This design was run with a modified .lib file in place of the original IHP SG13G2 PDK's. Gate delays, capacitances and power were changed (see the excerpt below), so these are not the results of the original IHP SG13G2. The PDK's .lef, .gds and wire RC files are unchanged.

--- config.mk ---
export PLATFORM = ihp-sg13g2
export DESIGN_NAME = clkgen
export DESIGN_NICKNAME = d
export VERILOG_FILES = /design/src/rtl/clkgen_pkg.sv /design/src/rtl/clkgen_schmitt_trigger.sv /design/src/rtl/clkgen.sv
export SDC_FILE = /design/constraint.sdc
export NUM_CORES = 1
export LEC_CHECK = 0
export BUFFER_PORTS_ARGS = -buffer_cell sg13g2_buf_2
export CAP_MARGIN = 25
export CELL_PAD_IN_SITES_DETAIL_PLACEMENT = 2
export CELL_PAD_IN_SITES_GLOBAL_PLACEMENT = 2
export CORE_MARGIN = 20
export CORE_UTILIZATION = 29
export CTS_CLUSTER_SIZE = 5
export DETAILED_ROUTE_END_ITERATION = 10
export LIB_FILES = /design/modified/sg13g2_stdcell_typ_1p20V_25C.lib
export PLACE_DENSITY = 0.76
export SETUP_SLACK_MARGIN = 0.3
export SKIP_LAST_GASP = 1
export SLEW_MARGIN = 20
export SYNTH_ARGS = -nofsm -noshare
export SYNTH_HDL_FRONTEND = slang
export SYNTH_SLANG_ARGS = --single-unit
--- constraint.sdc ---
create_clock -name clk -period 1.4 [get_ports clk]
set_input_delay 0.07 -clock clk [delete_from_list [all_inputs] [get_ports clk]]
set_output_delay 0.07 -clock clk [all_outputs]
set_load 0.05 [all_outputs]
--- src/rtl/clkgen_pkg.sv ---
// Shared constants for the clock generator: voltage scaling, gate thresholds, CV clamps.
// Pulse-width CV decoding in clkgen is enabled by defining CLKGEN_PW_CV_EN.
package clkgen_pkg;

  // Samples are millivolts x4.
  localparam int FROM_MV = 4;

  localparam logic signed [15:0] SCHMITT_HI = 16'(2000 * FROM_MV);
  localparam logic signed [15:0] SCHMITT_LO = 16'(500 * FROM_MV);
  localparam logic signed [15:0] OUT_LO     = 16'sd0;

  localparam int MIN_PERIOD = 4000;

  localparam logic signed [15:0] CV_MIN = 16'sd0;
  localparam logic signed [15:0] CV_MAX = 16'(5000 * FROM_MV);

  // Duty-cycle eighths decoded from the pulse-width CV.
  localparam int PW_SHIFT = 11;
  localparam logic signed [15:0] PW_LO_RAW = 16'sd2048;   // below: d would be < 1
  localparam logic signed [15:0] PW_HI_RAW = 16'sd16384;  // at/above: d would be > 7

  typedef struct packed {
    logic [14:0] period;
    logic [14:0] width;
  } cycle_t;

endpackage

--- src/rtl/clkgen_schmitt_trigger.sv ---
// Hysteresis gate detector; level reflects the current sample, rise pulses on a strobed 0->1.
module schmitt_trigger
  import clkgen_pkg::*;
(
  input  logic               clk,
  input  logic               rst_n,
  input  logic               strobe,
  input  logic signed [15:0] sample,
  output logic               level,
  output logic               rise
);

  logic state;

  always_comb begin
    level = state;
    if (sample > SCHMITT_HI)      level = 1'b1;
    else if (sample < SCHMITT_LO) level = 1'b0;
  end

  assign rise = strobe & level & ~state;

  always_ff @(posedge clk or negedge rst_n) begin
    if (!rst_n)      state <= 1'b0;
    else if (strobe) state <= level;
  end

endmodule

--- src/rtl/clkgen.sv ---
// Tempo-CV clock generator with /2, /4 and downbeat outputs, re-sync and run gates.
// Define CLKGEN_PW_CV_EN to take the pulse width from sample_in1 instead of a fixed 50% duty.
module clkgen
  import clkgen_pkg::*;
#(
  parameter int MAX_PERIOD = 24000,
  parameter int OUT_HI_RAW = 20000
) (
  input  logic               clk,
  input  logic               rst_n,
  input  logic               sample_strobe,
  input  logic signed [15:0] sample_in0,
  input  logic signed [15:0] sample_in1,
  input  logic signed [15:0] sample_in2,
  input  logic signed [15:0] sample_in3,
  output logic signed [15:0] sample_out0,
  output logic signed [15:0] sample_out1,
  output logic signed [15:0] sample_out2,
  output logic signed [15:0] sample_out3
);

  localparam logic signed [15:0] OUT_HI = 16'(OUT_HI_RAW);

  // Gate lane 0 is re-sync, lane 1 is run.
  logic [1:0][15:0] gate_in;
  logic [1:0]       gate_lvl, gate_rise;

  assign gate_in = {sample_in3, sample_in2};

  for (genvar g = 0; g < 2; g++) begin : g_gate
    schmitt_trigger u_st (
      .clk    (clk),
      .rst_n  (rst_n),
      .strobe (sample_strobe),
      .sample (gate_in[g]),
      .level  (gate_lvl[g]),
      .rise   (gate_rise[g])
    );
  end

  logic run_lvl, run_rise, sync_rise, sync_unused;
  assign run_lvl     = gate_lvl[1];
  assign run_rise    = gate_rise[1];
  assign sync_rise   = gate_rise[0];
  assign sync_unused = gate_lvl[0];

  logic [14:0] cv_mag, period_cv, width_cv;

  always_comb begin
    if (sample_in0 < CV_MIN)      cv_mag = '0;
    else if (sample_in0 > CV_MAX) cv_mag = CV_MAX[14:0];
    else                          cv_mag = sample_in0[14:0];
  end

  assign period_cv = 15'(MAX_PERIOD) - cv_mag;

`ifdef CLKGEN_PW_CV_EN
  logic [2:0] pw_d;

  always_comb begin
    if (sample_in1 < PW_LO_RAW)       pw_d = 3'd1;
    else if (sample_in1 >= PW_HI_RAW) pw_d = 3'd7;
    else                              pw_d = sample_in1[PW_SHIFT+2:PW_SHIFT];
  end

  assign width_cv = 15'((18'(period_cv) * 18'(pw_d)) >> 3);
`else
  logic pw_unused;
  assign pw_unused = ^sample_in1;
  assign width_cv  = period_cv >> 1;
`endif

  cycle_t      cyc, cyc_nxt;
  logic [14:0] phase, phase_nxt;
  logic [2:0]  beat, beat_nxt;
  logic        wrap, main_hi;

  always_comb begin
    wrap      = (phase == cyc.period - 15'd1);
    phase_nxt = phase + 15'd1;
    beat_nxt  = beat;
    cyc_nxt   = cyc;
    // Re-sync beats the wrap increment when both land on one strobe.
    if (sync_rise)            beat_nxt = '0;
    else if (run_lvl && wrap) beat_nxt = beat + 3'd1;
    if (!run_lvl) begin
      phase_nxt = '0;
    end else if (sync_rise || run_rise || wrap) begin
      phase_nxt = '0;
      cyc_nxt   = '{period: period_cv, width: width_cv};
    end
  end

  assign main_hi = run_lvl && (phase_nxt < cyc_nxt.width);

  always_ff @(posedge clk or negedge rst_n) begin
    if (!rst_n) begin
      phase       <= '0;
      beat        <= '0;
      cyc         <= '{period: 15'(MAX_PERIOD), width: 15'(MAX_PERIOD >> 1)};
      sample_out0 <= OUT_LO;
      sample_out1 <= OUT_LO;
      sample_out2 <= OUT_LO;
      sample_out3 <= OUT_LO;
    end else if (sample_strobe) begin
      phase       <= phase_nxt;
      beat        <= beat_nxt;
      cyc         <= cyc_nxt;
      sample_out0 <= main_hi ? OUT_HI : OUT_LO;
      sample_out1 <= (run_lvl && !beat_nxt[0]) ? OUT_HI : OUT_LO;
      sample_out2 <= (run_lvl && !beat_nxt[1]) ? OUT_HI : OUT_LO;
      sample_out3 <= (main_hi && beat_nxt == 3'd0) ? OUT_HI : OUT_LO;
    end
  end

endmodule
--- ihp-sg13g2_excerpts/config.mk ---
# Some lines of ihp-sg13g2/config.mk
# A value set with ?= is a default, which the design's own settings replace.
export DONT_USE_CELLS += \
sg13g2_lgcp_1 \
sg13g2_sighold \
sg13g2_slgcp_1 \
sg13g2_dfrbp_2
export MIN_ROUTING_LAYER    ?= Metal2
export MAX_ROUTING_LAYER    ?= Metal5
--- ihp-sg13g2_excerpts/tech.lef ---
# Some lines of ihp-sg13g2/lef/sg13g2_tech.lef
LAYER Metal2
  TYPE ROUTING ;
  DIRECTION VERTICAL ;
  PITCH 0.48 ;
  WIDTH 0.20 ;
END Metal2
LAYER Metal3
  TYPE ROUTING ;
  DIRECTION HORIZONTAL ;
  PITCH 0.42 ;
  WIDTH 0.20 ;
END Metal3
LAYER Metal4
  TYPE ROUTING ;
  DIRECTION VERTICAL ;
  PITCH 0.48 ;
  WIDTH 0.20 ;
END Metal4
LAYER Metal5
  TYPE ROUTING ;
  DIRECTION HORIZONTAL ;
  PITCH 0.42 ;
  WIDTH 0.20 ;
END Metal5
# Some lines of ihp-sg13g2/lef/sg13g2_stdcell.lef
SITE CoreSite
  CLASS CORE ;
  SIZE 0.48 BY 3.78 ;
END CoreSite
--- ihp-sg13g2_excerpts/setRC.tcl ---
# Some lines of ihp-sg13g2/setRC.tcl
# kohm/um and pF/um, for estimates until the routed wires are extracted.
set_layer_rc -layer Metal2 -resistance 2.53519E-03 -capacitance 1.69121E-04
set_layer_rc -layer Metal3 -resistance 1.54329E-03 -capacitance 1.82832E-04
set_layer_rc -layer Metal4 -resistance 6.31424E-04 -capacitance 1.66454E-04
set_layer_rc -layer Metal5 -resistance 6.84051E-04 -capacitance 8.57431E-05
set_wire_rc -signal -resistance 2.07259E-03 -capacitance 1.73072E-04
set_wire_rc -clock -resistance 2.48603E-03 -capacitance 1.44812E-04
--- ihp-sg13g2_excerpts/modified/cells.lib ---
/* Modified .lib (not the original IHP SG13G2 values) */
/* An excerpt, not the whole library; the values are the modified ones that the flow read. Cells:
   for some kinds of gate, the type with the most total area after synthesis of run 1. Some cells of
   the worst setup path after synthesis of run 1 are included. Delay tables are given for some arcs
   of that path, cut to the rows and columns near its slews and loads. Where several tables fit an
   arc's edges, the slowest sets its delay; tables that set no delay on this path are left out.
   Further tables are examples, with their first few index points only. Other cells, attributes and
   tables are omitted. */
/* /design/modified/sg13g2_stdcell_typ_1p20V_25C.lib (modified) */
library (sg13g2_stdcell_typ_1p20V_25C) {
  delay_model : table_lookup;
  capacitive_load_unit (1,pf);
  leakage_power_unit : "1pW";
  time_unit : "1ns";
  voltage_unit : "1V";
  nom_voltage : 1.2;
  power_lut_template (POWER_7x7ds1) {
    variable_1 : input_transition_time;
    variable_2 : total_output_net_capacitance;
  }
  lu_table_template (TIMING_DELAY_7x7ds1) {
    variable_1 : input_net_transition;
    variable_2 : total_output_net_capacitance;
  }
  power_lut_template (passive_POWER_7x1ds1) {
    variable_1 : input_transition_time;
  }
  cell (sg13g2_a21o_1) {
    area : 12.7008;
    cell_leakage_power : 227.946;
    pin (X) {
      direction : "output";
      function : "((A1*A2)+B1)";
      max_capacitance : 0.3;
      timing () {
        related_pin : "A2";
        timing_sense : positive_unate;
        timing_type : combinational;
        when : "!B1";
        cell_fall (TIMING_DELAY_7x7ds1) {
          index_1 ("0.0186, 0.0966");
          index_2 ("0.001, 0.0234");
          values ( \
            "0.0643539, 0.105621", \
            "0.0843546, 0.126043" \
          );
        }
      }
    }
    pin (A1) {
      direction : "input";
      capacitance : 0.00236429;
      rise_capacitance : 0.00235768;
      fall_capacitance : 0.00237092;
    }
    pin (A2) {
      direction : "input";
      capacitance : 0.00244239;
      rise_capacitance : 0.00248071;
      fall_capacitance : 0.00240405;
    }
    pin (B1) {
      direction : "input";
      capacitance : 0.00228952;
      rise_capacitance : 0.00234549;
      fall_capacitance : 0.00223356;
    }
  }
  cell (sg13g2_and2_1) {
    area : 9.072;
    cell_leakage_power : 342.649;
    pin (X) {
      direction : "output";
      function : "(A*B)";
      max_capacitance : 0.3;
    }
    pin (A) {
      direction : "input";
      capacitance : 0.00284767;
      rise_capacitance : 0.00284969;
      fall_capacitance : 0.00284563;
    }
    pin (B) {
      direction : "input";
      capacitance : 0.00284045;
      rise_capacitance : 0.00290024;
      fall_capacitance : 0.00278067;
    }
  }
  cell (sg13g2_and4_1) {
    area : 14.5152;
    pin (X) {
      direction : "output";
      function : "(A*B*C*D)";
      max_capacitance : 0.3;
      timing () {
        related_pin : "C";
        timing_sense : positive_unate;
        timing_type : combinational;
        cell_rise (TIMING_DELAY_7x7ds1) {
          index_1 ("0.0966, 0.174");
          index_2 ("0.001, 0.0234");
          values ( \
            "0.10987, 0.165818", \
            "0.124326, 0.181043" \
          );
        }
      }
    }
    pin (A) {
      direction : "input";
      capacitance : 0.00265414;
      rise_capacitance : 0.00263917;
      fall_capacitance : 0.00266912;
    }
    pin (B) {
      direction : "input";
      capacitance : 0.00279528;
      rise_capacitance : 0.00283389;
      fall_capacitance : 0.00275667;
    }
    pin (C) {
      direction : "input";
      capacitance : 0.00279013;
      rise_capacitance : 0.00283917;
      fall_capacitance : 0.0027411;
    }
    pin (D) {
      direction : "input";
      capacitance : 0.00279905;
      rise_capacitance : 0.00285865;
      fall_capacitance : 0.00273943;
    }
  }
  cell (sg13g2_buf_1) {
    area : 7.2576;
    cell_leakage_power : 249.316;
    pin (X) {
      direction : "output";
      function : "A";
      max_capacitance : 0.3;
      internal_power () {
        related_pin : "A";
        rise_power (POWER_7x7ds1) {
          index_1 ("0.0186, 0.0966, 0.174");
          index_2 ("0.001, 0.0234");
          values ( \
            "0.00702874, 0.00753304", \
            "0.00669495, 0.00710831", \
            "0.00674168, 0.00704491" \
          );
        }
      }
    }
    pin (A) {
      direction : "input";
      capacitance : 0.00187861;
      rise_capacitance : 0.00190297;
      fall_capacitance : 0.00185426;
    }
  }
  cell (sg13g2_buf_4) {
    area : 14.5152;
    pin (X) {
      direction : "output";
      function : "A";
      max_capacitance : 1.2;
      timing () {
        related_pin : "A";
        timing_sense : positive_unate;
        timing_type : combinational;
        cell_fall (TIMING_DELAY_7x7ds1) {
          index_1 ("0.0186, 0.0966");
          index_2 ("0.001, 0.0936, 0.156");
          values ( \
            "0.0499557, 0.101317, 0.129647", \
            "0.0798761, 0.132044, 0.1605" \
          );
        }
      }
    }
    pin (A) {
      direction : "input";
      capacitance : 0.00307278;
      rise_capacitance : 0.00320314;
      fall_capacitance : 0.00294244;
    }
  }
  cell (sg13g2_dfrbpq_1) {
    area : 48.9888;
    cell_leakage_power : 1031.24;
    pin (Q) {
      direction : "output";
      function : "IQ";
      max_capacitance : 0.3;
      timing () {
        related_pin : "CLK";
        timing_sense : non_unate;
        timing_type : rising_edge;
        cell_fall (TIMING_DELAY_7x7ds1) {
          index_1 ("0.0186, 0.0966, 0.174");
          index_2 ("0.001, 0.0234, 0.039");
          values ( \
            "0.132685, 0.179841, 0.209609", \
            "0.165029, 0.212294, 0.242179", \
            "0.186772, 0.234012, 0.263864" \
          );
        }
      }
    }
    pin (CLK) {
      direction : "input";
      capacitance : 0.00265889;
      rise_capacitance : 0.00285058;
      fall_capacitance : 0.00243526;
      internal_power () {
        rise_power (passive_POWER_7x1ds1) {
          index_1 ("0.0186, 0.0966, 0.174");
          values ( \
            "0.0130352, 0.0125794, 0.0126105" \
          );
        }
      }
    }
    pin (D) {
      direction : "input";
      capacitance : 0.00136284;
      rise_capacitance : 0.00135315;
      fall_capacitance : 0.00137253;
    }
    pin (RESET_B) {
      direction : "input";
      capacitance : 0.00488319;
      rise_capacitance : 0.00489273;
      fall_capacitance : 0.00487524;
    }
    ff (IQ,IQN) {
      clear : "RESET_B'";
      clocked_on : "CLK";
      next_state : "D";
    }
  }
  cell (sg13g2_inv_1) {
    area : 5.4432;
    cell_leakage_power : 144.907;
    pin (Y) {
      direction : "output";
      function : "!(A)";
      max_capacitance : 0.3;
      timing () {
        related_pin : "A";
        timing_sense : negative_unate;
        timing_type : combinational;
        cell_rise (TIMING_DELAY_7x7ds1) {
          index_1 ("0.0186, 0.0966");
          index_2 ("0.001, 0.0234, 0.039");
          values ( \
            "0.0193308, 0.0798031, 0.120449", \
            "0.0374434, 0.119736, 0.162001" \
          );
        }
      }
    }
    pin (A) {
      direction : "input";
      capacitance : 0.00235131;
      rise_capacitance : 0.00239374;
      fall_capacitance : 0.00230888;
    }
  }
  cell (sg13g2_mux2_1) {
    area : 18.144;
    cell_leakage_power : 418.776;
    pin (X) {
      direction : "output";
      function : "(!S*A0)+(S*A1)";
      max_capacitance : 0.3;
      timing () {
        related_pin : "A0";
        timing_sense : positive_unate;
        timing_type : combinational;
        cell_rise (TIMING_DELAY_7x7ds1) {
          index_1 ("0.0186, 0.0966, 0.174");
          index_2 ("0.001, 0.0234, 0.039");
          values ( \
            "0.0466575, 0.0883638, 0.114579", \
            "0.0676308, 0.109534, 0.135806", \
            "0.081903, 0.124333, 0.15069" \
          );
        }
      }
    }
    pin (A0) {
      direction : "input";
      capacitance : 0.00255811;
      rise_capacitance : 0.00259717;
      fall_capacitance : 0.00251903;
    }
    pin (A1) {
      direction : "input";
      capacitance : 0.00265384;
      rise_capacitance : 0.00269275;
      fall_capacitance : 0.00261493;
    }
    pin (S) {
      direction : "input";
      capacitance : 0.00464629;
      rise_capacitance : 0.00468886;
      fall_capacitance : 0.00460371;
    }
  }
  cell (sg13g2_nand2_1) {
    area : 7.2576;
    cell_leakage_power : 174.678;
    pin (Y) {
      direction : "output";
      function : "!(A*B)";
      max_capacitance : 0.3;
      timing () {
        related_pin : "A";
        timing_sense : negative_unate;
        timing_type : combinational;
        cell_rise (TIMING_DELAY_7x7ds1) {
          index_1 ("0.0186, 0.0966, 0.174");
          index_2 ("0.001, 0.0234, 0.039");
          values ( \
            "0.0161298, 0.0616708, 0.0923682", \
            "0.031031, 0.0919542, 0.123747", \
            "0.0384673, 0.115949, 0.151538" \
          );
        }
      }
    }
    pin (A) {
      direction : "input";
      capacitance : 0.00305909;
      rise_capacitance : 0.0031033;
      fall_capacitance : 0.00301487;
    }
    pin (B) {
      direction : "input";
      capacitance : 0.00315681;
      rise_capacitance : 0.00328179;
      fall_capacitance : 0.00303181;
    }
  }
  cell (sg13g2_nor2_1) {
    area : 7.2576;
    cell_leakage_power : 146.775;
    pin (Y) {
      direction : "output";
      function : "!(A+B)";
      max_capacitance : 0.3;
    }
    pin (A) {
      direction : "input";
      capacitance : 0.0026758;
      rise_capacitance : 0.00265072;
      fall_capacitance : 0.00270088;
    }
    pin (B) {
      direction : "input";
      capacitance : 0.00256877;
      rise_capacitance : 0.00263364;
      fall_capacitance : 0.0025039;
    }
  }
  cell (sg13g2_nor4_2) {
    area : 21.7728;
    pin (Y) {
      direction : "output";
      function : "!(A+B+C+D)";
      max_capacitance : 0.6;
      timing () {
        related_pin : "A";
        timing_sense : negative_unate;
        timing_type : combinational;
        cell_rise (TIMING_DELAY_7x7ds1) {
          index_1 ("0.0186, 0.0966");
          index_2 ("0.001, 0.0468");
          values ( \
            "0.104532, 0.362947", \
            "0.12846, 0.387393" \
          );
        }
      }
    }
    pin (A) {
      direction : "input";
      capacitance : 0.00506781;
      rise_capacitance : 0.00500927;
      fall_capacitance : 0.00512635;
    }
    pin (B) {
      direction : "input";
      capacitance : 0.0050311;
      rise_capacitance : 0.00501583;
      fall_capacitance : 0.00504636;
    }
    pin (C) {
      direction : "input";
      capacitance : 0.00499141;
      rise_capacitance : 0.00501613;
      fall_capacitance : 0.00496669;
    }
    pin (D) {
      direction : "input";
      capacitance : 0.00486989;
      rise_capacitance : 0.00503244;
      fall_capacitance : 0.00470735;
    }
  }
  cell (sg13g2_o21ai_1) {
    area : 9.072;
    cell_leakage_power : 196.292;
    pin (Y) {
      direction : "output";
      function : "!((A1+A2)*B1)";
      max_capacitance : 0.3;
      timing () {
        related_pin : "A1";
        timing_sense : negative_unate;
        timing_type : combinational;
        cell_fall (TIMING_DELAY_7x7ds1) {
          index_1 ("0.0186, 0.0966");
          index_2 ("0.001, 0.0234");
          values ( \
            "0.0338302, 0.10321", \
            "0.0534449, 0.128885" \
          );
        }
      }
      internal_power () {
        related_pin : "B1";
        rise_power (POWER_7x7ds1) {
          index_1 ("0.0186, 0.0966");
          index_2 ("0.001, 0.0234, 0.039");
          values ( \
            "0.00155353, 0.00202463, 0.00201764", \
            "0.00141284, 0.00180812, 0.00184387" \
          );
        }
      }
    }
    pin (A1) {
      direction : "input";
      capacitance : 0.00279839;
      rise_capacitance : 0.00287527;
      fall_capacitance : 0.0027215;
    }
    pin (A2) {
      direction : "input";
      capacitance : 0.0027727;
      rise_capacitance : 0.00292786;
      fall_capacitance : 0.00261754;
    }
    pin (B1) {
      direction : "input";
      capacitance : 0.00266399;
      rise_capacitance : 0.00273868;
      fall_capacitance : 0.0025893;
    }
  }
  cell (sg13g2_or2_1) {
    area : 9.072;
    cell_leakage_power : 250.471;
    pin (X) {
      direction : "output";
      function : "(A+B)";
      max_capacitance : 0.3;
    }
    pin (A) {
      direction : "input";
      capacitance : 0.00251812;
      rise_capacitance : 0.00250849;
      fall_capacitance : 0.00252775;
    }
    pin (B) {
      direction : "input";
      capacitance : 0.00234306;
      rise_capacitance : 0.00239594;
      fall_capacitance : 0.00229018;
    }
  }
  cell (sg13g2_or4_1) {
    area : 14.5152;
    pin (X) {
      direction : "output";
      function : "(A+B+C+D)";
      max_capacitance : 0.3;
      timing () {
        related_pin : "A";
        timing_sense : positive_unate;
        timing_type : combinational;
        cell_fall (TIMING_DELAY_7x7ds1) {
          index_1 ("0.0186, 0.0966");
          index_2 ("0.001, 0.0234, 0.039");
          values ( \
            "0.147197, 0.215901, 0.24834", \
            "0.167883, 0.23657, 0.269578" \
          );
        }
      }
    }
    pin (A) {
      direction : "input";
      capacitance : 0.00263961;
      rise_capacitance : 0.00265304;
      fall_capacitance : 0.00262617;
    }
    pin (B) {
      direction : "input";
      capacitance : 0.00254709;
      rise_capacitance : 0.0025829;
      fall_capacitance : 0.0025113;
    }
    pin (C) {
      direction : "input";
      capacitance : 0.00251368;
      rise_capacitance : 0.00256568;
      fall_capacitance : 0.00246169;
    }
    pin (D) {
      direction : "input";
      capacitance : 0.00242994;
      rise_capacitance : 0.0025363;
      fall_capacitance : 0.00232357;
    }
  }
  cell (sg13g2_tielo) {
    area : 7.2576;
    cell_leakage_power : 82.1442;
    pin (L_LO) {
      direction : "output";
      function : "0";
    }
  }
  cell (sg13g2_xnor2_1) {
    area : 14.5152;
    cell_leakage_power : 428.487;
    pin (Y) {
      direction : "output";
      function : "!(A^B)";
      max_capacitance : 0.3;
      timing () {
        related_pin : "A";
        timing_sense : non_unate;
        timing_type : combinational;
        cell_rise (TIMING_DELAY_7x7ds1) {
          index_1 ("0.0186, 0.0966, 0.174");
          index_2 ("0.001, 0.0234, 0.039");
          values ( \
            "0.041885, 0.14354, 0.212787", \
            "0.0630921, 0.168309, 0.237837", \
            "0.0762663, 0.189703, 0.259831" \
          );
        }
      }
    }
    pin (A) {
      direction : "input";
      capacitance : 0.00511583;
      rise_capacitance : 0.00514603;
      fall_capacitance : 0.00508563;
    }
    pin (B) {
      direction : "input";
      capacitance : 0.00463036;
      rise_capacitance : 0.00464975;
      fall_capacitance : 0.00461098;
    }
  }
}
Results with the modified .lib:
==> Yosys cells after proc, flatten, opt, wreduce, memory -nomap -nowiden <==
Index checks and enable logic that the tools add are counted.
{ "word_totals": {"elab_cells": 55, "reg_bits": 114, "output_inout_bits": 64, "inputBits": 67} }
{ "op_classes": {"n_mux": 16, "n_addsub": 4, "bitwise": 6, "n_reduce_logical": 11, "n_eq_ne": 1, "magnitude_cmp": 7} }
{ "ops": {"columns": ["operator", "n"], "rows": [
  ["15-bit two-way mux", 10],
  ["16-bit by 14-bit > comparator with 1-bit output (second input constant)", 2],
  ["16-bit by 12-bit less-than comparator with 1-bit output (second input constant)", 2],
  ["16-bit > comparator (second input constant)", 1],
  ["16-bit by 1-bit less-than comparator with 1-bit output (second input constant)", 1],
  ["15-bit by 1-bit adder with 15-bit output (second input constant)", 1],
  ["15-bit == test", 1],
  ["15-bit less-than comparator", 1],
  ["15-bit by 1-bit subtractor with 15-bit output (second input constant)", 1],
  ["15-bit subtractor (first input constant)", 1],
  ["3-bit two-way mux", 2],
  ["1-bit logical AND", 5],
  ["1-bit AND", 4],
  ["1-bit two-way mux", 4],
  ["3-bit by 1-bit adder with 3-bit output (second input constant)", 1],
  ["3-bit logical NOT", 1],
  ["3-bit AND reduction", 1],
  ["1-bit logical NOT", 2],
  ["1-bit logical OR", 2],
  ["1-bit inverter", 2]
]} }

==> Depth between registers and ports, before layout <==
Gate-level depths: netlist of run 1.
{ "depth": {"depth_word": 13, "depth_mapped": 14} }

==> Cells and area by module <==
Synthesis of run 1 repeated with hierarchy kept, for this count alone.
{ "unflattened": {"cells_unflattened": 671, "area_unflattened_um2": 8717.7} }
{ "by_module_without_submodules": {"columns": ["module", "instances", "cells_per_inst", "seq_area_each_um2", "area_each_um2"], "rows": [
  ["clkgen", 1, 617, 2547.4, 8151.6],
  ["schmitt_trigger", 2, 27, 49.0, 283.0]
]} }

==> Worst setup path after synthesis of run 1 <==
Ideal clock, no wire load.
{ "synth_path": {"path_kind": "flip-flop to flip-flop", "startpoint": "register cyc[16] (netlist bit)", "endpoint": "register sample_out0[11]", "setup_ps": 100, "slack_ps": 3, "path_stages_with_launch": 14, "arrival_ps": 1298, "required_time_ps": 1300, "synth_period_minus_slack_ps": 1397, "path_cell_list": "dfrbpq_1 > buf_4 > or4_1 > nor4_2 > and4_1 > a221oi_1 > or4_1 > buf_4 > and2_1 > buf_4 > a221oi_1 > and4_1 > o21ai_1 > a21o_1"} }
{ "synth_between": {"elab_chain_len": 8, "word_cells_on_any_way": 10, "classes_between": "add/sub (1); order compare (1); eq/ne (1); mux (5); reduce/logical (2)"} }
{ "synth_lines": {"columns": ["element", "line_no", "rtl"], "rows": [
  ["from (decl)", "clkgen.sv:73", "cycle_t cyc, cyc_nxt;"],
  ["from (signal assigned)", "clkgen.sv:100", "cyc <= '{period: 15'(MAX_PERIOD), width: 15'(MAX_PERIOD >> 1)};"],
  ["from (signal assigned)", "clkgen.sv:108", "cyc <= cyc_nxt;"],
  ["15-bit by 1-bit subtractor with 15-bit output (*)", "clkgen.sv:79", "wrap = (phase == cyc.period - 15'd1);"],
  ["15-bit == test (*)", "clkgen.sv:79", null],
  ["1-bit logical OR (*)", "clkgen.sv:88", "end else if (sync_rise || run_rise || wrap) begin"],
  ["15-bit two-way mux", "clkgen.sv:88", null],
  ["15-bit two-way mux", "clkgen.sv:86", "if (!run_lvl) begin"],
  ["15-bit less-than comparator (*)", "clkgen.sv:94", "assign main_hi = run_lvl && (phase_nxt < cyc_nxt.width);"],
  ["1-bit logical AND (*)", "clkgen.sv:94", null],
  ["15-bit two-way mux (*)", "clkgen.sv:109", "sample_out0 <= main_hi ? OUT_HI : OUT_LO;"],
  ["to (signal assigned)", "clkgen.sv:109", null],
  ["to (decl)", "clkgen.sv:16", "output logic signed [15:0] sample_out0,"]
]} }
Mark *: on every way between the ends. The rest lies on a longest branch, timed or not.
A chain may end at the register's enable or synchronous reset.

==> Final worst setup path of run 1 <==
{ "layout_path": {"startpoint": "register cyc[15] (netlist bit)", "endpoint": "register sample_out3[11]"} }
{ "layout_between": {"elab_chain_len": 9, "word_cells_on_any_way": 15, "classes_between": "add/sub (1); order compare (1); eq/ne (1); mux (7); reduce/logical (5)"} }
{ "layout_lines": {"columns": ["element", "line_no", "rtl"], "rows": [
  ["15-bit by 1-bit subtractor with 15-bit output (*)", "clkgen.sv:79", null],
  ["15-bit == test (*)", "clkgen.sv:79", null],
  ["1-bit logical OR", "clkgen.sv:88", null],
  ["15-bit two-way mux", "clkgen.sv:88", null],
  ["15-bit two-way mux", "clkgen.sv:86", null],
  ["15-bit less-than comparator", "clkgen.sv:94", null],
  ["1-bit logical AND", "clkgen.sv:94", null],
  ["1-bit logical AND (*)", "clkgen.sv:112", "sample_out3 <= (main_hi && beat_nxt == 3'd0) ? OUT_HI : OUT_LO;"],
  ["15-bit two-way mux (*)", "clkgen.sv:112", null],
  ["to (signal assigned)", "clkgen.sv:112", null],
  ["to (decl)", "clkgen.sv:19", "output logic signed [15:0] sample_out3"]
]} }
Marks and branches as above.

==> Cells and area after synthesis of run 1, for the excerpt's cell types <==
{ "synth_cells_by_type": {"columns": ["cell", "n", "total_area_um2"], "rows": [
  ["dfrbpq_1", 54, 2645.4],
  ["buf_1", 102, 740.3],
  ["o21ai_1", 54, 489.9],
  ["nand2_1", 60, 435.5],
  ["a21o_1", 32, 406.4],
  ["nor2_1", 45, 326.6],
  ["xnor2_1", 22, 319.3],
  ["inv_1", 21, 114.3],
  ["mux2_1", 5, 90.7],
  ["and2_1", 9, 81.6],
  ["or2_1", 9, 81.6],
  ["and4_1", 5, 72.6],
  ["buf_4", 4, 58.1],
  ["nor4_2", 2, 43.5],
  ["or4_1", 3, 43.5],
  ["tielo", 1, 7.3],
  ["types not in the excerpt (16)", 170, 1776.1],
  ["total", 598, 7732.8]
]} }

==> Slew, load and delay along the worst setup path after synthesis of run 1 <==
Ideal clock, no wire load.
{ "synth_path_start": {"path_kind": "flip-flop to flip-flop", "launch_clk_at_ns": 0.0000} }
{ "synth_path_arcs": {"columns": ["cell", "pins", "edge_in_out", "input_slew_ns", "fanout", "load_cap_pF", "cell_delay_ns"], "rows": [
  ["dfrbpq_1", "CLK->Q", "rise->fall", 0.0000, 1, 0.0029, 0.1291],
  ["buf_4", "A->X", "fall->fall", 0.0173, 5, 0.0177, 0.0587],
  ["or4_1", "A->X", "fall->fall", 0.0228, 2, 0.0081, 0.1702],
  ["nor4_2", "A->Y", "fall->rise", 0.0462, 3, 0.0101, 0.1645],
  ["and4_1", "C->X", "rise->rise", 0.1388, 1, 0.0026, 0.1216],
  ["a221oi_1", "C1->Y", "rise->fall", 0.0257, 1, 0.0026, 0.0200],
  ["or4_1", "A->X", "fall->fall", 0.0424, 1, 0.0029, 0.1595],
  ["buf_4", "A->X", "fall->fall", 0.0331, 6, 0.0232, 0.0678],
  ["and2_1", "B->X", "fall->fall", 0.0264, 1, 0.0029, 0.0468],
  ["buf_4", "A->X", "fall->fall", 0.0146, 6, 0.0204, 0.0592],
  ["a221oi_1", "B2->Y", "fall->rise", 0.0243, 1, 0.0028, 0.0805],
  ["and4_1", "B->X", "rise->rise", 0.0675, 1, 0.0029, 0.1025],
  ["o21ai_1", "A1->Y", "rise->fall", 0.0260, 2, 0.0048, 0.0476],
  ["a21o_1", "A2->X", "fall->fall", 0.0356, 1, 0.0014, 0.0694]
]} }
{ "synth_path_end": {"arrival_ns": 1.2976, "required_time_ns": 1.3004, "slack_ns": 0.0028} }

Results with the modified .lib:
==> results of run 1 <==
-- repair_timing --
item	CTS	global route
gates cloned	0	0
resized for setup	42	26
hold buffers	0	0
setup buffers	13	8
pin swaps	17	16
setup endpoints to repair	52	53
-- per-layer routing --
metal,GRT usage [%],vias to the layer above,part of all wire [%]
Metal1,-,2226,-
Metal2,16.7,2032,53
Metal3,11.3,59,45
Metal4,0,0,1.9
Metal5,0,-,0
-- Yosys cell counts, drive strengths merged --
library cell	instances
buf	110
nand2	63
dfrbpq	54
o21ai	54
nor2	48
a21o	32
a21oi	26
nand3	26
xnor2	22
inv	21
nor3	21
xor2	14
nor2b	13
nand2b	11
nand4	11
nor4	11
and2	9
or2	9
a221oi	8
nand3b	7
a22oi	5
and3	5
and4	5
mux2	5
or3	4
or4	3
tielo	1
-- layout make-up --
| class | count | area, µm² |
|---|---|---|
| clock buffer | 11 | 241 |
| fill | 1854 | 16400 |
| inverter | 21 | 114 |
| multi-input combinational | 412 | 4280 |
| sequential | 54 | 2650 |
| tie | 44 | 319 |
| timing repair buffer | 184 | 1780 |
-- logic make-up after synthesis --
family / count (synthesis) / share of synthesized area [%]
simple gates: 246 / 28.6
buf+inv: 131 / 12.3
compound gates: 125 / 16.8
flops: 54 / 34.2
xor+xnor: 36 / 6.76
mux: 5 / 1.17
other cells: 1 / 0.0939
-- state kept, by name, indices dropped and copies added (netlist names) --
register and flops:
cyc 30, sample_out0 1, sample_out3 1, beat 3, sample_out2 1, g_gate.u_st.state 2
phase 15, sample_out1 1
-- power groups by stage --
stage          clock network [mW]  registers (mW)  logic, mW
6_report                     1.03            2.92       1.21
5_1_grt                      1.11            2.95       1.30
4_1_cts                      1.05            2.92       1.17
3_5_place_dp                    0            2.94       1.10
3_3_place_gp                    0            2.92       1.06
2_1_floorplan                   0            2.89      0.812
-- through the flow --
| step | worst slack, ns | hold slack, ns | utilization (%) |
|---|---|---|---|
| after floorplan | 0.0812 | 0.153 | - |
| after global routing | -0.157 | 0.115 | 36.3 |
| after detailed placement | -0.0586 | 0.239 | 33.2 |
| after global placement | 0.0111 | 0.232 | 33.2 |
| after CTS | -0.0206 | 0.107 | 35.5 |
| final | -0.0711 | 0.119 | 36.3 |
-- worst max-delay path: cells and delay by family, from the launching register on --
kind            cells  cell delay (ns)
simple gates        6             0.58
buf+inv             5             0.37
flops               1             0.16
compound gates      4             0.25
-- path summary, 6_finish.rpt --
check	from	cells past startpoint	slack, ns	endpoint
max	cyc[15]	15	-0.07	sample_out3[11]
min	sample_in0[15]	3	0.12	cyc[27]
max reg2reg	cyc[15]	15	-0.07	sample_out3[11]
min reg2reg	cyc[13]	1	0.24	cyc[13]
max in group asynchronous	rst_n	3	0.86	cyc[27]
min in group asynchronous	rst_n	1	0.16	sample_out1[11]
==> out/results.ini, run 1 <==
[status]
violations = negative setup slack
status = finished with violations

[yosys]
synthTopCellsByArea = dfrbpq_1 34%, buf_1 9.6%, o21ai_1 6.3%
synth_top_area_share_pct = 34.2
ys_warn_count = 1
ys_types = 32
synth.cell_area_um2 = 7730
yosysSeqAreaShare_pct = 34.2
synth_area_leader_cell = dfrbpq_1
syn_area_per_cell_um2 = 12.9
syn_inst = 598
ys_ff_latch = 54

[global_routing]
grt_max_degree = 9
overflow = 0
grt_pass1_vias = 4688
grt.total_usage_pct = 6.85
grt_pass1_wl_um = 33100
antenna_found_initial = 0

[layout]
stdcell_area_um2 = 9390
area_growth_syn_to_layout_pct = 21.4
antenna_cells = 0
final_cell_mix = 86 x buf_2, 83 x buf_1, 54 x o21ai_1, 52 x nand2_1, 51 x dfrbpq_1
drive_gt1_share_pct = 21.3
nets = 793
fin_cells = 726
final_common_cell = buf_2

[worst_setup_path]
worstPathMaxFanout = 5
cp_data_required_time_ns = 1.44
cp_slowest_cell = or4_1
slowest_delay_ns = 0.21
critPathLaunchType = register
endpoint_kind = register
arrival_ns = 1.51
worstPathCellList = buf_8 > nor4_2 > buf_2 > buf_1 > nand3b_1 > a21oi_2 > nor2_2 > or4_1 > buf_8 > nor2_2 > buf_1 > o21ai_1 > a21oi_1 > nor2b_1 > a21o_1
path_class = reg -> reg

[power_and_ir_drop]
p_seq_share_pct = 56.7
p_leak_nw = 1560
switching_share_pct = 23.6
p_int_mw = 3.94
p_switching_mw = 1.22
finalPower_mw = 5.16
p_clk_share_pct = 19.9
peakVddDrop_uv = 6630
power_density_nw_per_um2 = 549
combPwrFrac_pct = 23.4

[place]
place_area_um2 = 8560
dp_hpwl_um = 17800
dp.cells = 694
globalplace.congestion = 0.575
numPortBuffers = 70

[worst_hold_path]
hold_class = in -> reg

[die]
tap_cells = 0
rows = 42
initial_core_util_pct = 29.9
coreArea_um2 = 25800
die_h_um = 203
boundaryPins = 131
die-area_um2 = 41300
die_w_um = 203

[route]
drcViolationCount = 0
wl_metal4_um = 408
num_vias = 4317
drt_iter0_markers = 211
firstDrtPassIters = 4
via_per_inst = 5.95
routedLengthmetal2_um = 11600
wirelength_um = 22000
wl_metal3_um = 9980
postRouteAntennaNets = 0
wl_per_cell_um = 30.3

[timing]
worst_pin_slew_ns = 0.395
tns_ns = -0.246
finalCriticalPeriod_ns = 1.47
relSlewSlack_pct = 84.2
final_hold_viol_count = 0
period_share_pct = 105
clock.fmax_ghz = 0.680
slew_violations = 0
skew_ns = 0.00427
rsz0062_at_grt = true
setup_viol = 10
fin_ws_ns = -0.0711
drv_fanout = 0

[cts]
clk_latency_ns = 0.14
tritoncts = built
numCtsBuffers = 9
clkSlewWorstSetupHoldPaths_ns = 0.03
htreeDepth = 3
clockRootBuffer = buf_8
cts_num_sinks = 54
clk_path_buf_depth = 2

[run]
max-cap-violations = 0

Power figures use the tool's default switching activity.
==> run 2: changes to the inputs <==
--- a/config.mk
+++ b/config.mk
@@ -15,7 +15,7 @@
 export DETAILED_ROUTE_END_ITERATION = 10
 export LIB_FILES = /design/modified/sg13g2_stdcell_typ_1p20V_25C.lib
 export PLACE_DENSITY = 0.76
-export SETUP_SLACK_MARGIN = 0.3
+export SETUP_SLACK_MARGIN = 0.5
 export SKIP_LAST_GASP = 1
 export SLEW_MARGIN = 20
 export SYNTH_ARGS = -nofsm -noshare
Results with the modified .lib:
==> run 2 against run 1 <==
  * The flow still finishes with violations (negative setup slack)
  * Register-to-register slack improved by 0.06 ns
  * Sequential power barely moved
  * Cell area rose by 0.64%
  * Core utilization rose by 0.23 points
  * Combinational power barely moved
  * Largest power group unchanged
  * Worst hold slack improved by 0.00085 ns
  * Global-route usage barely moved
  * Final cell count rose by 0.83%
  * Largest cell class unchanged
  * Wire length fell by 0.10%
  * First-iteration DRC count rose by 1.4%
  * Critical path depth fell by 2
==> out/results.ini, run 2 (same netlist as run 1, synthesis figures left out) <==
[route]
wirelength_um = 22000
wl_metal3_um = 10000
wl_metal4_um = 519
wl_per_cell_um = 30.1
drcViolationCount = 0
num_vias = 4336
via_per_inst = 5.92
firstDrtPassIters = 4
dr.max_layer_used = Metal4
drt_iter0_markers = 214
postRouteAntennaNets = 0
routedLengthmetal2_um = 11500

[worst_setup_path]
critPathBufInv = 3
cp_data_required_time_ns = 1.44
worstPathMaxFanout = 4
arrival_ns = 1.45
endpoint_kind = register
cp_slowest_cell = or4_1
r2r_cells = 13
slowest_delay_ns = 0.21
path_class = reg -> reg
critPathLaunchType = register
cp-startpoint = cyc[18]
worstPathCellList = or4_1 > nor4_2 > buf_2 > xnor2_1 > a221oi_1 > or4_1 > buf_8 > nor2_2 > buf_1 > o21ai_1 > a21oi_1 > nor2b_1 > a21o_1
critPathMostFrequentCell = or4_1
cp-endpoint = sample_out3[11]
r2r_start = cyc[18]
reg2reg_to = sample_out3[11]
path_depth = 13
cpLargestDelayFamily = simple AND/OR/NAND/NOR gates
rrSetupSlack_ns = -0.01

[die]
tap_cells = 0
rows = 42
initial_core_util_pct = 29.9
coreArea_um2 = 25800
die_w_um = 203
boundaryPins = 131
die-area_um2 = 41300
die_h_um = 203

[timing]
slew_violations = 0
setup_viol = 4
rsz0062_at_grt = true
period_share_pct = 101
skew_ns = 0.00372
fin_ws_ns = -0.0127
relSlewSlack_pct = 83.9
worst_pin_slew_ns = 0.404
final_hold_viol_count = 0
drv_fanout = 0
finalCriticalPeriod_ns = 1.41
clock.fmax_ghz = 0.708

[layout]
antenna_cells = 0
final-seq-area_um2 = 2650
nets = 799
top_register = cyc
stdcell_area_um2 = 9450
drive_gt1_share_pct = 22.1
area_growth_syn_to_layout_pct = 22.2
largest_register_ffs = 30
top_regs = cyc x30, phase x15, beat x3
final_cell_mix = 91 x buf_2, 84 x buf_1, 54 x o21ai_1, 51 x nand2_1, 50 x dfrbpq_1
post-route-util_pct = 36.6
final_common_cell = buf_2
fillCellCount = 1859
multiInputGateArea_um2 = 4290

[global_routing]
antenna_found_initial = 0
grt_pass1_wl_um = 33200
grt_max_degree = 9
grt_pass1_vias = 4704
grt.total_usage_pct = 6.89
overflow = 0

[place]
place_area_um2 = 8560
dp_hpwl_um = 17800
numPortBuffers = 70
globalplace.congestion = 0.575

[cts]
clk_path_buf_depth = 2
clk_latency_ns = 0.13
clockRootBuffer = buf_8
clkSlewWorstSetupHoldPaths_ns = 0.03
cts_num_sinks = 54
tritoncts = built
htreeDepth = 3
numCtsBuffers = 9

[power_and_ir_drop]
peakVddDrop_uv = 5140
power_density_nw_per_um2 = 547
p_leak_nw = 1560

[worst_hold_path]
hold_depth = 3
hold_class = in -> reg

[run]
max-cap-violations = 0

[status]
violations = negative setup slack
status = finished with violations

-- run 2: how the worst min path moves through the flow --
stage | startpoint | to | slack (ns)
after floorplan | rst_n | beat[0] | 0.15
after global routing | sample_in0[15] | cyc[11] | 0.12
after CTS | sample_in0[0] | cyc[15] | 0.11
after global placement | cyc[13] | cyc[13] | 0.23
final | sample_in0[15] | cyc[27] | 0.12
after detailed placement | cyc[13] | cyc[13] | 0.24
-- run 2: cell type report --
class                           instances  share of cell area (%)
Clock buffer                           11                    2.55
Inverter                               21                    1.21
Multi-Input combinational cell        412                    45.4
Sequential cell                        54                    28.1
Tie cell                               44                    3.38
Timing Repair Buffer                  190                    19.4
-- run 2: per-stage QoR --
step	total power, mW	setup WS (ns)	hold WS, ns	std cells	setup TNS, ns
4_1_cts	5.15	-0.0206	0.107	723	-0.0508
3_5_place_dp	4.04	-0.0586	0.239	694	-0.263
2_1_floorplan	3.70	0.0812	0.153	641	0
5_1_grt	5.38	-0.134	0.116	732	-4.08
6_report	5.17	-0.0127	0.120	732	-0.0258
3_3_place_gp	3.98	0.0111	0.232	694	0
-- run 2: worst reg2reg max path: stages, from the launching register on --
cell,delay [ns]
dfrbpq_2,0.16
or4_1,0.21
nor4_2,0.09
buf_2,0.09
xnor2_1,0.07
a221oi_1,0.06
or4_1,0.19
buf_8,0.08
nor2_2,0.08
buf_1,0.07
o21ai_1,0.03
a21oi_1,0.08
nor2b_1,0.05
a21o_1,0.06
-- run 2: layer usage --
layer	vias up	global-route usage, %
Metal2	2029	16.9
Metal4	0	0
Metal5	-	0
Metal3	73	11.3
Metal1	2234	-
-- run 2: power breakdown --
group	total [mW]	internal (mW)	switching, mW
Clock	1.02	0.647	0.376
Combinational	1.21	0.511	0.703
Sequential	2.93	2.79	0.136
-- run 2: timing repair --
item,4_1_cts,5_1_grt
endpoints found under the hold margin,0,0
pin swaps,20,14
hold buffers,0,0
setup buffers,18,9
resized for setup,48,27
endpoints found under the setup margin,53,53
==> run 3: changes to the inputs <==
--- a/config.mk
+++ b/config.mk
@@ -10,14 +10,15 @@
 export CELL_PAD_IN_SITES_DETAIL_PLACEMENT = 2
 export CELL_PAD_IN_SITES_GLOBAL_PLACEMENT = 2
 export CORE_MARGIN = 20
-export CORE_UTILIZATION = 29
+export CORE_UTILIZATION = 30
 export CTS_CLUSTER_SIZE = 5
 export DETAILED_ROUTE_END_ITERATION = 10
 export LIB_FILES = /design/modified/sg13g2_stdcell_typ_1p20V_25C.lib
-export PLACE_DENSITY = 0.76
+export PLACE_DENSITY = 0.77
 export SETUP_SLACK_MARGIN = 0.5
 export SKIP_LAST_GASP = 1
 export SLEW_MARGIN = 20
 export SYNTH_ARGS = -nofsm -noshare
 export SYNTH_HDL_FRONTEND = slang
+export SYNTH_HIERARCHICAL = 1
 export SYNTH_SLANG_ARGS = --single-unit
Results with the modified .lib:
==> run 3 against run 2 <==
  * The run still ends with negative setup slack unresolved
  * Fmax shrank 13%
  * Cell area increased by 14%
  * Sequential cell count unchanged
  * Combinational power up 21%
  * Highest routed layer is now Metal5
==> out/results.ini, run 3 <==
[route]
wl_per_cell_um = 31.5
num_vias = 5282
drt_iter0_markers = 318
firstDrtPassIters = 4
via_per_inst = 6.14
postRouteAntennaNets = 0
drcViolationCount = 0
wirelength_um = 27100

[cts]
htreeDepth = 3
clockRootBuffer = buf_8
ctsHoldBuffers = 0
cts_num_sinks = 54
numCtsBuffers = 9
clkSlewWorstSetupHoldPaths_ns = 0.03
tritoncts = built
clk_path_buf_depth = 2
clk_latency_ns = 0.14

[die]
rows = 44
coreArea_um2 = 28300
die_h_um = 210
die_w_um = 210
die-area_um2 = 44300
initial_core_util_pct = 30.8
tap_cells = 0
boundaryPins = 131

[worst_setup_path]
critPathMostFrequentCell = buf_1
endpoint_kind = register
worstPathCellList = or4_2 > nor4_2 > nand4_1 > a221oi_1 > buf_1 > buf_1 > buf_1 > and2_1 > and4_1 > or3_2 > a21oi_1 > nor4_2 > a221oi_1 > a21o_1
slowest_delay_ns = 0.22
path_class = reg -> reg
arrival_ns = 1.67
critPathBufInv = 3
cp_data_required_time_ns = 1.44
critPathLaunchType = register
cpLargestDelayFamily = simple AND/OR/NAND/NOR gates
worstPathMaxFanout = 3
cp_slowest_cell = or4_2

[layout]
final_common_cell = buf_1
antenna_cells = 0
drive_gt1_share_pct = 22.1
final-seq-area_um2 = 2650
final_cell_mix = 131 x buf_1, 98 x buf_2, 56 x o21ai_1, 52 x nand2_1, 51 x dfrbpq_1
nets = 922
top_register = cyc
top_regs = cyc x30, phase x15, beat x3
fin_cells = 860
stdcell_area_um2 = 10800
post-route-util_pct = 38.3
multiInputGateArea_um2 = 5000
fillCellCount = 2018
area_growth_syn_to_layout_pct = 24.2
largest_register_ffs = 30

[timing]
slew_violations = 0
finalCriticalPeriod_ns = 1.63
tns_ns = -6.57
rsz0062_at_grt = true
relSlewSlack_pct = 91.1
period_share_pct = 117
fin_ws_ns = -0.231
worst_pin_slew_ns = 0.223
setup_viol = 49
hold_ws_ns = 0.0587
drv_fanout = 0
final_hold_viol_count = 0
clock.fmax_ghz = 0.613
skew_ns = 0.00458

[global_routing]
grt_max_degree = 9
grt_pass1_vias = 5452
overflow = 0
grt_pass1_wl_um = 39000
antenna_found_initial = 0
grt.total_usage_pct = 7.62

[run]
max-cap-violations = 0

[yosys]
syn_area_per_cell_um2 = 13.0
syn_inst = 670
synth.cell_area_um2 = 8710
ys_warn_count = 5

[place]
place_area_um2 = 9820
dp.cells = 813
globalplace.congestion = 0.563
numPortBuffers = 70
pre_cts_ws_ns = -0.161
dp_hpwl_um = 21300

[status]
violations = negative setup slack
status = finished with violations

[power_and_ir_drop]
switching_share_pct = 25.1
p_int_mw = 4.12
p_switching_mw = 1.38
finalPower_mw = 5.51
p_clk_share_pct = 20.0
peakVddDrop_uv = 25700
p_leak_nw = 1670
p_seq_share_pct = 53.4
combPwrFrac_pct = 26.7
power_density_nw_per_um2 = 509

[worst_hold_path]
hold_class = in -> reg

## run 3: cell types whose count changed in the layout (fill, tap and decap cells not counted), sizes merged, moves of 5 or more
cell / before / now
buf: 201 / 264
a21oi: 26 / 37
a221oi: 8 / 18
and2: 9 / 19
a22oi: 5 / 14
inv: 21 / 30
nor3: 21 / 29
xor2: 14 / 7
nor4: 11 / 16
or2: 9 / 4
or3: 4 / 9
## run 3: area by class of cell
cell class                      count  area share (%)
Multi-Input combinational cell    468            46.2
Sequential cell                    54            24.5
Timing Repair Buffer              248            22.2
Tie cell                           44            2.95
Clock buffer                       16            2.57
Inverter                           30            1.54
## run 3: repair_timing
item | 4_1_cts | 5_1_grt
setup buffers | 17 | 14
setup endpoints to repair | 52 | 52
pin swaps | 7 | 16
resized for setup | 32 | 41
## run 3: routing by layer
metal | track usage (%) | part of all wire (%) | wire length [µm] | up-vias
Metal1 | - | - | - | 2640
Metal4 | 0.159 | 3.4 | 914 | 2
Metal3 | 11.4 | 40 | 10900 | 117
Metal5 | 0 | 0.14 | 37 | -
Metal2 | 19.9 | 56 | 15300 | 2523
## run 3: power groups by stage
stage               Clock, mW  Combinational (mW)  Sequential, mW
CTS                      1.11                1.35            2.94
global placement            0                1.24            2.94
floorplan                   0                1.01            2.91
detailed placement          0                1.30            2.96
finish                   1.10                1.47            2.94
global route             1.18                1.58            2.96
## run 3: final timing paths
path	cells after the start	end	slack [ns]	startpoint
setup / recovery	14	sample_out3[11]	-0.23	cyc[17]
hold / removal	2	g_gate[1].u_st/state	0.06	sample_in3[15]
setup reg to reg	14	sample_out3[11]	-0.23	cyc[17]
hold reg to reg	1	cyc[29]	0.26	cyc[29]
max in group asynchronous	3	phase[12]	0.86	rst_n
min in group asynchronous	1	phase[4]	0.14	rst_n
